--- src/rtl/branch_resolve_unit.sv ---
// ============================================================================
// Module   : branch_resolve_unit
// Purpose  : Holds in-flight fetch predictions, resolves them in EX, flushes
//            and redirects on mispredict, and trains the gshare BTB.
// Revision : 1.0  initial release
// ============================================================================
`default_nettype none

module branch_resolve_unit #(
    parameter int DEPTH  = 4,
    parameter int PTR_W  = 2,
    parameter int HIST_W = 5,
    parameter int CNT_W  = 32
) (
    input  logic              clk,
    input  logic              reset,
    input  logic              fetch_valid,
    input  logic [31:0]       fetch_pc,
    input  logic [31:0]       pred_pc,
    input  logic [HIST_W-1:0] pred_bhsr,
    output logic              fifo_full,
    input  logic              ex_valid,
    input  logic              ex_is_branch,
    input  logic              ex_is_jal,
    input  logic              ex_is_jalr,
    input  logic              ex_bcond,
    input  logic [31:0]       ex_pc_plus_imm,
    input  logic [31:0]       ex_reg_plus_imm,
    output logic              flush,
    output logic [31:0]       redirect_pc,
    output logic              upd_valid,
    output logic [31:0]       upd_pc,
    output logic [31:0]       upd_target,
    output logic [HIST_W-1:0] upd_bhsr,
    output logic              upd_taken,
    output logic [CNT_W-1:0]  resolve_count,
    output logic [CNT_W-1:0]  mispredict_count,
    output logic              err_overflow,
    output logic              err_underflow
);

    localparam logic [PTR_W:0] C_FULL_COUNT = (PTR_W+1)'(DEPTH);

    typedef enum logic [0:0] {
        ST_IDLE    = 1'b0,
        ST_RECOVER = 1'b1
    } state_t;

    state_t             state_q, state_d;
    logic [PTR_W-1:0]   rd_ptr_q, rd_ptr_d;
    logic [PTR_W-1:0]   wr_ptr_q, wr_ptr_d;
    logic [PTR_W:0]     count_q, count_d;

    logic [31:0]        pc_mem_q   [DEPTH];
    logic [31:0]        pred_mem_q [DEPTH];
    logic [HIST_W-1:0]  bhsr_mem_q [DEPTH];

    logic               flush_q, flush_d;
    logic [31:0]        redirect_q, redirect_d;
    logic               upd_valid_q, upd_valid_d;
    logic [31:0]        upd_pc_q, upd_pc_d;
    logic [31:0]        upd_target_q, upd_target_d;
    logic [HIST_W-1:0]  upd_bhsr_q, upd_bhsr_d;
    logic               upd_taken_q, upd_taken_d;
    logic [CNT_W-1:0]   resolve_q, resolve_d;
    logic [CNT_W-1:0]   mispred_cnt_q, mispred_cnt_d;
    logic               err_ov_q, err_ov_d;
    logic               err_uf_q, err_uf_d;

    logic               w_empty;
    logic               w_full;
    logic               w_is_ctrl;
    logic               w_taken;
    logic [31:0]        w_target;
    logic [31:0]        w_actual;
    logic [31:0]        w_head_pc;
    logic [31:0]        w_head_pred;
    logic               w_do_pop;
    logic               w_do_push;
    logic               w_mispredict;

    assign w_empty     = (count_q == '0);
    assign w_full      = (count_q == C_FULL_COUNT);
    assign w_head_pc   = pc_mem_q[rd_ptr_q];
    assign w_head_pred = pred_mem_q[rd_ptr_q];
    assign w_is_ctrl   = ex_is_branch | ex_is_jal | ex_is_jalr;
    assign w_taken     = (ex_is_branch & ex_bcond) | ex_is_jal | ex_is_jalr;
    assign w_target    = ex_is_jalr ? ex_reg_plus_imm : ex_pc_plus_imm;
    assign w_actual    = w_taken ? w_target : (w_head_pc + 32'd4);

    always_comb begin
        state_d       = state_q;
        rd_ptr_d      = rd_ptr_q;
        wr_ptr_d      = wr_ptr_q;
        count_d       = count_q;
        flush_d       = 1'b0;
        redirect_d    = redirect_q;
        upd_valid_d   = 1'b0;
        upd_pc_d      = upd_pc_q;
        upd_target_d  = upd_target_q;
        upd_bhsr_d    = upd_bhsr_q;
        upd_taken_d   = upd_taken_q;
        resolve_d     = resolve_q;
        mispred_cnt_d = mispred_cnt_q;
        err_ov_d      = err_ov_q;
        err_uf_d      = err_uf_q;
        w_do_pop      = 1'b0;
        w_do_push     = 1'b0;
        w_mispredict  = 1'b0;

        case (state_q)
            ST_IDLE: begin
                w_do_pop     = ex_valid & ~w_empty;
                w_mispredict = w_do_pop & (w_actual != w_head_pred);
                // A same-cycle pop frees the slot, so a push into a full FIFO is legal then.
                w_do_push    = fetch_valid & (~w_full | w_do_pop) & ~w_mispredict;

                if (ex_valid && w_empty) begin
                    err_uf_d = 1'b1;
                end
                if (fetch_valid && w_full && !w_do_pop) begin
                    err_ov_d = 1'b1;
                end

                if (w_do_pop) begin
                    upd_valid_d  = w_is_ctrl;
                    upd_pc_d     = w_head_pc;
                    upd_target_d = w_actual;
                    upd_bhsr_d   = bhsr_mem_q[rd_ptr_q];
                    upd_taken_d  = w_taken;
                    resolve_d    = resolve_q + CNT_W'(1);
                end

                if (w_mispredict) begin
                    flush_d       = 1'b1;
                    redirect_d    = w_actual;
                    mispred_cnt_d = mispred_cnt_q + CNT_W'(1);
                    rd_ptr_d      = '0;
                    wr_ptr_d      = '0;
                    count_d       = '0;
                    state_d       = ST_RECOVER;
                end else begin
                    if (w_do_pop) begin
                        rd_ptr_d = rd_ptr_q + PTR_W'(1);
                    end
                    if (w_do_push) begin
                        wr_ptr_d = wr_ptr_q + PTR_W'(1);
                    end
                    case ({w_do_push, w_do_pop})
                        2'b10:   count_d = count_q + (PTR_W+1)'(1);
                        2'b01:   count_d = count_q - (PTR_W+1)'(1);
                        default: count_d = count_q;
                    endcase
                end
            end

            // Wrong-path fetch/EX traffic is discarded while the flush propagates.
            ST_RECOVER: begin
                state_d = ST_IDLE;
            end

            default: begin
                state_d = ST_IDLE;
            end
        endcase
    end

    always_ff @(posedge clk) begin
        if (reset) begin
            state_q       <= ST_IDLE;
            rd_ptr_q      <= '0;
            wr_ptr_q      <= '0;
            count_q       <= '0;
            flush_q       <= 1'b0;
            redirect_q    <= '0;
            upd_valid_q   <= 1'b0;
            upd_pc_q      <= '0;
            upd_target_q  <= '0;
            upd_bhsr_q    <= '0;
            upd_taken_q   <= 1'b0;
            resolve_q     <= '0;
            mispred_cnt_q <= '0;
            err_ov_q      <= 1'b0;
            err_uf_q      <= 1'b0;
        end else begin
            state_q       <= state_d;
            rd_ptr_q      <= rd_ptr_d;
            wr_ptr_q      <= wr_ptr_d;
            count_q       <= count_d;
            flush_q       <= flush_d;
            redirect_q    <= redirect_d;
            upd_valid_q   <= upd_valid_d;
            upd_pc_q      <= upd_pc_d;
            upd_target_q  <= upd_target_d;
            upd_bhsr_q    <= upd_bhsr_d;
            upd_taken_q   <= upd_taken_d;
            resolve_q     <= resolve_d;
            mispred_cnt_q <= mispred_cnt_d;
            err_ov_q      <= err_ov_d;
            err_uf_q      <= err_uf_d;
        end
    end

    // Entry storage needs no reset: occupancy is governed by the pointers.
    always_ff @(posedge clk) begin
        if (!reset && w_do_push) begin
            pc_mem_q[wr_ptr_q]   <= fetch_pc;
            pred_mem_q[wr_ptr_q] <= pred_pc;
            bhsr_mem_q[wr_ptr_q] <= pred_bhsr;
        end
    end

    assign fifo_full        = w_full;
    assign flush            = flush_q;
    assign redirect_pc      = redirect_q;
    assign upd_valid        = upd_valid_q;
    assign upd_pc           = upd_pc_q;
    assign upd_target       = upd_target_q;
    assign upd_bhsr         = upd_bhsr_q;
    assign upd_taken        = upd_taken_q;
    assign resolve_count    = resolve_q;
    assign mispredict_count = mispred_cnt_q;
    assign err_overflow     = err_ov_q;
    assign err_underflow    = err_uf_q;

endmodule

`default_nettype wire

--- config.mk ---
export PLATFORM = asap7
export DESIGN_NAME = branch_resolve_unit
export DESIGN_NICKNAME = d
export VERILOG_FILES = /design/src/rtl/branch_resolve_unit.sv
export SDC_FILE = /design/constraint.sdc
export NUM_CORES = 1
export LEC_CHECK = 0
export ABC_AREA = 1
export BUFFER_PORTS_ARGS = -buffer_cell BUFx2_ASAP7_75t_R
export CAP_MARGIN = 20
export CORE_MARGIN = 2
export CORE_UTILIZATION = 45
export CORNER = WC
export DETAILED_ROUTE_END_ITERATION = 10
export PLACE_DENSITY = 0.74
export SYNTH_ARGS = -nofsm -noshare
export SYNTH_HDL_FRONTEND = slang
export SYNTH_SLANG_ARGS = --single-unit
--- constraint.sdc ---
# times in ps, capacitances in fF
create_clock -name clk -period 2270 [get_ports clk]
set_input_delay 227 -clock clk [delete_from_list [all_inputs] [get_ports clk]]
set_output_delay 227 -clock clk [all_outputs]
set_load 1 [all_outputs]
==> flow_metrics.env, run 1 <==
export IMPL_worst_r2r_cell_count=26
export IMPL_clock_fmax_mhz=604
export IMPL_port_buffers=311
export IMPL_hp_class="register to register"
export IMPL_cts_repair_resized=0
export IMPL_clk_pin_slew_worst_paths_ps=24
export IMPL_rsz0062_at_grt="false"
export IMPL_clkLatencyLatePin_ps=148
export IMPL_synth_top_area_frac=0.367
export IMPL_htreeDepth=1
export IMPL_finalSetupTns_ps=0
export IMPL_drt_vias_per_instance=7.35
export IMPL_cp_start_kind="register"
export IMPL_syn_inst=2807
export IMPL_preCtsSetupSlack_ps=683
export IMPL_drt_pre_antenna_iters=4
export IMPL_min_to="pred_mem_q[3][24]"
export IMPL_max_clock_path_buffers=3
export IMPL_cp_required_ps=2379
export IMPL_critPathKind="register to register"
export IMPL_slew_headroom=0.155
export IMPL_hold_ws_ps=75.2
export IMPL_syn_area_per_cell_um2=0.129
export IMPL_finalMaxSlewViolations=0
export IMPL_postCtsSetupRepairBufs=0
export IMPL_drcViolationCount=0
export IMPL_final_core_util=0.483
export IMPL_period_minus_slack_ps=1657
export IMPL_setup_violations=0
export IMPL_cts_root_buf="BUFx8"
export IMPL_design_area_um2=384
export IMPL_nets=3126
export IMPL_tightest_slew_ps=270
export IMPL_layout_area_seq_um2=133
export IMPL_yosysSeqAreaShare=0.367
export IMPL_num_vias=24000
export IMPL_ys_ff_latch=455
export IMPL_period_share=0.730
export IMPL_fp_dieH_um=32.4
export IMPL_grt_usage=0.0908
export IMPL_syn_to_final_growth_pct=6.03
export IMPL_reg2reg_to="pred_mem_q[3][22]"
export IMPL_syn_area_um2=362
export IMPL_clock_sinks=455
export IMPL_grt_pass1_wl_mm=12.1
export IMPL_m3_length_mm=3.36
export IMPL_ant_nets=0
export IMPL_wl_per_cell_um=2.49
export IMPL_synth_warnings=1
export IMPL_setup_ws_ps=613
export IMPL_maxCapViolCount=0
export IMPL_irDropWorstVdd_mv=0.792
export IMPL_wl_m2_mm=3.27
export IMPL_cp_end_kind="register"
export IMPL_yosys_area_top_type="DFFHQNx1"
export IMPL_place_hpwl_mm=6.37
export IMPL_final_cell_mix="466 x NAND2x1, 453 x DFFHQNx1, 419 x OAI21x1, 327 x BUFx2, 280 x INVx1"
export IMPL_n_fill_cell=4042
export IMPL_grt_max_degree=102
export IMPL_wl_m4_mm=1.06
export IMPL_drt_initial_drc_count=448
export IMPL_powerDensity_mw_per_mm2=2090
export IMPL_min_from="pred_mem_q[3][24]"
export IMPL_placed_cell_area_um2=372
export IMPL_io_pin_count=312
export IMPL_grt_overflow=0
export IMPL_synth_cell_types=41
export IMPL_die_area_mm2=0.00105
export IMPL_start_util=0.455
export IMPL_rows=104
export IMPL_outcome="finished, final reports clean"
export IMPL_wl_mm=8.14
export IMPL_cts_buffers=27
export IMPL_stdcell_count=3266
export IMPL_drive_gt1_frac=0.215
export IMPL_core_area_um2=795
export IMPL_crit_fanout=101
export IMPL_ys_flop_type="DFFHQNx1"
export IMPL_grt_pass1_vias=21000
export IMPL_async_reset_ff_frac=0
export IMPL_finClkSkew_ps=21.0
export IMPL_antennaDiodeCount=0
export IMPL_tritoncts="done"
export IMPL_multi_input_area_um2=194
export IMPL_power_uw=800
export IMPL_die_w_um=32.4
export IMPL_critical_path_arrival_ps=1766
export IMPL_p_leak_nw=4500
export IMPL_synth_area_leaders="DFFHQNx1 37%, OAI21x1 14%, NAND2x1 11%, NOR2x1 6.2%, AO21x1 4.0%"
export IMPL_synth_nets=2948
export IMPL_final_hold_violation_count=0
export IMPL_layout_cells_most_common="NAND2x1"
export IMPL_hold_path_depth=1
export IMPL_postCtsHoldBufs=0
export IMPL_rrSetupSlack_ps=613
export IMPL_dp_cells=3217
export IMPL_routabilityCongestion=0.587
## layout make-up
cell class | instances | area share
flip-flops and latches | 455 | 0.346
inverters | 289 | 0.0338
clock inverters | 6 | 0.00274
multi-input cells | 1876 | 0.505
repair buffers | 336 | 0.0653
well taps | 261 | 0.0198
clock buffers | 43 | 0.0268
## critical path: stages, from the launching register on
cell and delay, ps:
DFFHQNx3 198, INVx8 134, BUFx2 147, NOR2x1 63
NOR2x1 27, NOR2x1 40, NAND2x2 37, NOR2x1 40
NAND3x1 68, NOR2x1 47, NAND2x1 27, AOI21x1 25
OAI21x1 28, NAND2x1 19, NOR2x1 19, NAND2x1 17
NOR2x1 18, NAND2x1 20, NOR2x2 38, NOR2x2 45
NOR2x2 25, NAND2x2 32, NOR2x2 79, BUFx6f 94
BUFx5 161, NAND2x1 38, OAI21x1 18
## cells in the mapped netlist, types with 2 or more instances
master and n:
AOI221x1 3, AO32x1 9, BUFx2 102, BUFx12f 34, AND5x1 5, NAND2x1 466
NOR2x1 257, OA21x2 98, OAI21x1 419, XOR2x2 20, AOI21x1 114, BUFx3 15
OR4x1 2, BUFx4f 18, NOR2x2 22, NAND2x2 9, AND3x1 57, AND4x1 7
INVx2 2, INVx1 285, OR3x1 18, DFFHQNx1 455, NAND3x1 34, AND2x2 56
OR5x1 2, OA211x2 15, BUFx6f 17, OA22x2 15, NOR3x1 15, OAI22x1 46
AO21x1 164, AOI211x1 6, OR2x2 12
## how the worst max path moves through the flow
stage,start,end,cells after the start
after floorplan,ex_is_jalr,bhsr_mem_q[0][0],20
after global placement,register,pred_mem_q[3][19],26
after detailed placement,register,pred_mem_q[3][22],26
after CTS,register,pc_mem_q[3][24],26
after global routing,register,pc_mem_q[3][3],26
final,register,pred_mem_q[3][22],26
## state kept, by name (all words and copies together) (netlist names), 2 cells and up, named ones only
name,flops
bhsr_mem_q,20
upd_pc,32
upd_bhsr,5
resolve_count,32
upd_target,32
mispredict_count,32
count_q,3
pred_mem_q,128
wr_ptr_q,2
pc_mem_q,128
redirect_pc,32
rd_ptr_q,2
## report_power, final
part / leakage [nW] / internal [mW] / switching [mW]
combinational: 2930 / 0.120 / 0.156
clock: 228 / 0.0745 / 0.0660
sequential: 1340 / 0.325 / 0.0546
## per-layer routing
metal / vias up / track usage / part of all wire
M7: - / 0 / 0
M6: 0 / 0 / 0
M5: 2 / 0.0295 / 0.055
M4: 222 / 0.0359 / 0.13
M3: 1260 / 0.157 / 0.41
M2: 13100 / 0.225 / 0.40
M1: 9478 / - / -
## kinds of logic (layout without fill, tap and decap cells)
| logic type | count (synthesis) | after routing | share of synthesized area |
|---|---|---|---|
| AOI/OAI and AO/OA | 890 | 890 | 0.277 |
| and+or+nand+nor | 964 | 964 | 0.250 |
| buffers and inverters | 476 | 674 | 0.0973 |
| xor gates and xnor gates | 22 | 22 | 0.00979 |
| DFF | 455 | 455 | 0.367 |
No activity file was read; power rests on OpenSTA's default activity.
==> run 2, diff against run 1 <==
==> constraint.sdc (replaced) <==
# times in ps, capacitances in fF
create_clock -name clk -period 1540 [get_ports clk]
set_input_delay 154 -clock clk [delete_from_list [all_inputs] [get_ports clk]]
set_output_delay 154 -clock clk [all_outputs]
set_load 1 [all_outputs]
==> run 2 against run 1 <==
Effect of this change:
- power increased by 48%
- fmax increased by 24%
- routed wire length increased by 2.5%
- sequential power increased by 47%
- worst setup slack got worse by 400 ps
- final area increased by 0.67%
- clock power increased by 53%
- worst hold slack got worse by 25 ps
- critical endpoint is now pred_mem_q[3][29]
- largest cell class unchanged
==> flow_metrics.env, run 2 (same netlist as run 1, synthesis figures left out) <==
export IMPL_outcome="finished, final reports clean"
export IMPL_clock_sinks=455
export IMPL_wl_per_cell_um=2.54
export IMPL_maxCapViolCount=0
export IMPL_die_area_mm2=0.00105
export IMPL_power_mw=1.19
export IMPL_tightest_slew_ps=290
export IMPL_critical_path_arrival_ps=1458
export IMPL_slew_headroom=0.0932
export IMPL_cp_start_kind="register"
export IMPL_clock_fmax_mhz=751
export IMPL_htreeDepth=1
export IMPL_powerDensity_mw_per_mm2=3080
export IMPL_dp_cells=3237
export IMPL_antennaDiodeCount=0
export IMPL_grt_pass1_vias=21300
export IMPL_clkLatencyLatePin_ps=148
export IMPL_placed_cell_area_um2=374
export IMPL_design_area_um2=386
export IMPL_io_pin_count=312
export IMPL_final_hold_violation_count=0
export IMPL_ant_nets=0
export IMPL_cp_end_kind="register"
export IMPL_reg_largest_list="pc_mem_q: 128 flops, pred_mem_q: 128 flops"
export IMPL_die_w_um=32.4
export IMPL_grt_max_degree=98
export IMPL_cts_root_buf="BUFx8"
export IMPL_cts_buffers=27
export IMPL_tritoncts="done"
export IMPL_nets=3146
export IMPL_cts_repair_resized=0
export IMPL_postCtsHoldBufs=0
export IMPL_finalSetupTns_ps=0
export IMPL_rrSetupSlack_ps=209
export IMPL_max_clock_path_buffers=3
export IMPL_grt_usage=0.0927
export IMPL_cp_required_ps=1667
export IMPL_drt_initial_drc_count=417
export IMPL_core_area_um2=795
export IMPL_critPathKind="register to register"
export IMPL_hp_class="primary input to register"
export IMPL_n_fill_cell=4105
export IMPL_drt_pre_antenna_iters=4
export IMPL_finalMaxSlewViolations=0
export IMPL_wl_mm=8.34
export IMPL_final_cell_mix="466 x NAND2x1, 453 x DFFHQNx1, 419 x OAI21x1, 336 x BUFx2, 280 x INVx1"
export IMPL_drcViolationCount=0
export IMPL_syn_to_final_growth_pct=6.74
export IMPL_hold_path_depth=3
export IMPL_drive_gt1_frac=0.220
export IMPL_place_hpwl_mm=6.54
export IMPL_clk_pin_slew_worst_paths_ps=26
export IMPL_crit_fanout=97
export IMPL_grt_overflow=0
export IMPL_period_share=0.864
export IMPL_postCtsSetupRepairBufs=0
export IMPL_p_leak_nw=4570
export IMPL_num_vias=24100
export IMPL_reg2reg_to="pred_mem_q[3][29]"
export IMPL_rsz0062_at_grt="false"
export IMPL_layout_cells_most_common="NAND2x1"
export IMPL_min_to="pc_mem_q[2][18]"
export IMPL_worst_r2r_cell_count=22
export IMPL_period_minus_slack_ps=1331
export IMPL_grt_pass1_wl_mm=12.3
export IMPL_min_from="fetch_pc[18]"
export IMPL_setup_violations=0
export IMPL_port_buffers=311
export IMPL_fp_dieH_um=32.4
export IMPL_finClkSkew_ps=21.0
export IMPL_start_util=0.455
export IMPL_stdcell_count=3286
export IMPL_irDropWorstVdd_mv=1.32
export IMPL_routabilityCongestion=0.573
export IMPL_rows=104
export IMPL_drt_vias_per_instance=7.33
-- run 2: cell types whose count changed in the layout (fill, tap and decap cells not counted), sizes merged --
cell and delta:
BUF +18, CKINVDC +1, INV +1
-- run 2: metrics by stage --
stage | setup slack, ps | hold slack [ps] | util
floorplan | 598 | 72.8 | -
global placement | 264 | 74.5 | 0.471
detailed placement | 252 | 75.5 | 0.471
CTS | 243 | 44.3 | 0.486
global route | 152 | 42.9 | 0.486
finish | 209 | 50.1 | 0.486
-- run 2: where the power goes --
group / total (mW) / leakage [nW] / switching [mW] / internal (mW)
clock network: 0.216 / 241 / 0.101 / 0.115
registers: 0.561 / 1340 / 0.0806 / 0.479
logic: 0.411 / 2990 / 0.232 / 0.177
total: 1.19 / 4570 / 0.413 / 0.770
-- run 2: cell type report --
type	instances	area, um^2	share of cell area
well taps	261	7.61	0.0197
multi-input cells	1876	194	0.502
inverters	289	12.9	0.0335
flip-flops and latches	455	133	0.344
clock buffers	41	10.5	0.0272
repair buffers	356	26.8	0.0695
clock inverters	8	1.60	0.00415
-- run 2: worst max-delay path by stage --
| stage | start | end | slack (ps) | depth (start not counted) |
|---|---|---|---|---|
| after CTS | register | pc_mem_q[3][2] | 243 | 22 |
| after global routing | register | pred_mem_q[0][22] | 152 | 22 |
| after floorplan | ex_is_jalr | pc_mem_q[0][26] | 598 | 20 |
| after global placement | register | pred_mem_q[3][29] | 264 | 22 |
| final | register | pred_mem_q[3][29] | 209 | 22 |
| after detailed placement | register | pred_mem_q[3][27] | 252 | 22 |
-- run 2: layer usage --
layer  up-vias  wire [um]  global-route usage
M1        9518          -                   -
M2       13100       3310               0.223
M3        1229       3560               0.168
M4         212       1040              0.0375
M5           0        423              0.0277
M6           0          0                   0
M7           -          0                   0
-- run 2: critical path, stage by stage (launching register included) --
cell      delay (ps)
DFFHQNx3         174
INVx8            104
NOR2x1            72
OAI22x1           70
NOR2x1            53
NAND2x1           37
NOR2x2            49
NAND2x2           53
OAI21x1           24
OAI21x1           48
XOR2x1            47
AOI21x1           20
NAND2x1           23
NOR2x1            19
NAND2x1           27
NOR2x2            37
NOR2x2            45
NOR2x2            28
NAND2x2           42
NOR2x2            98
BUFx2            104
NAND2x1           39
OAI21x1           21
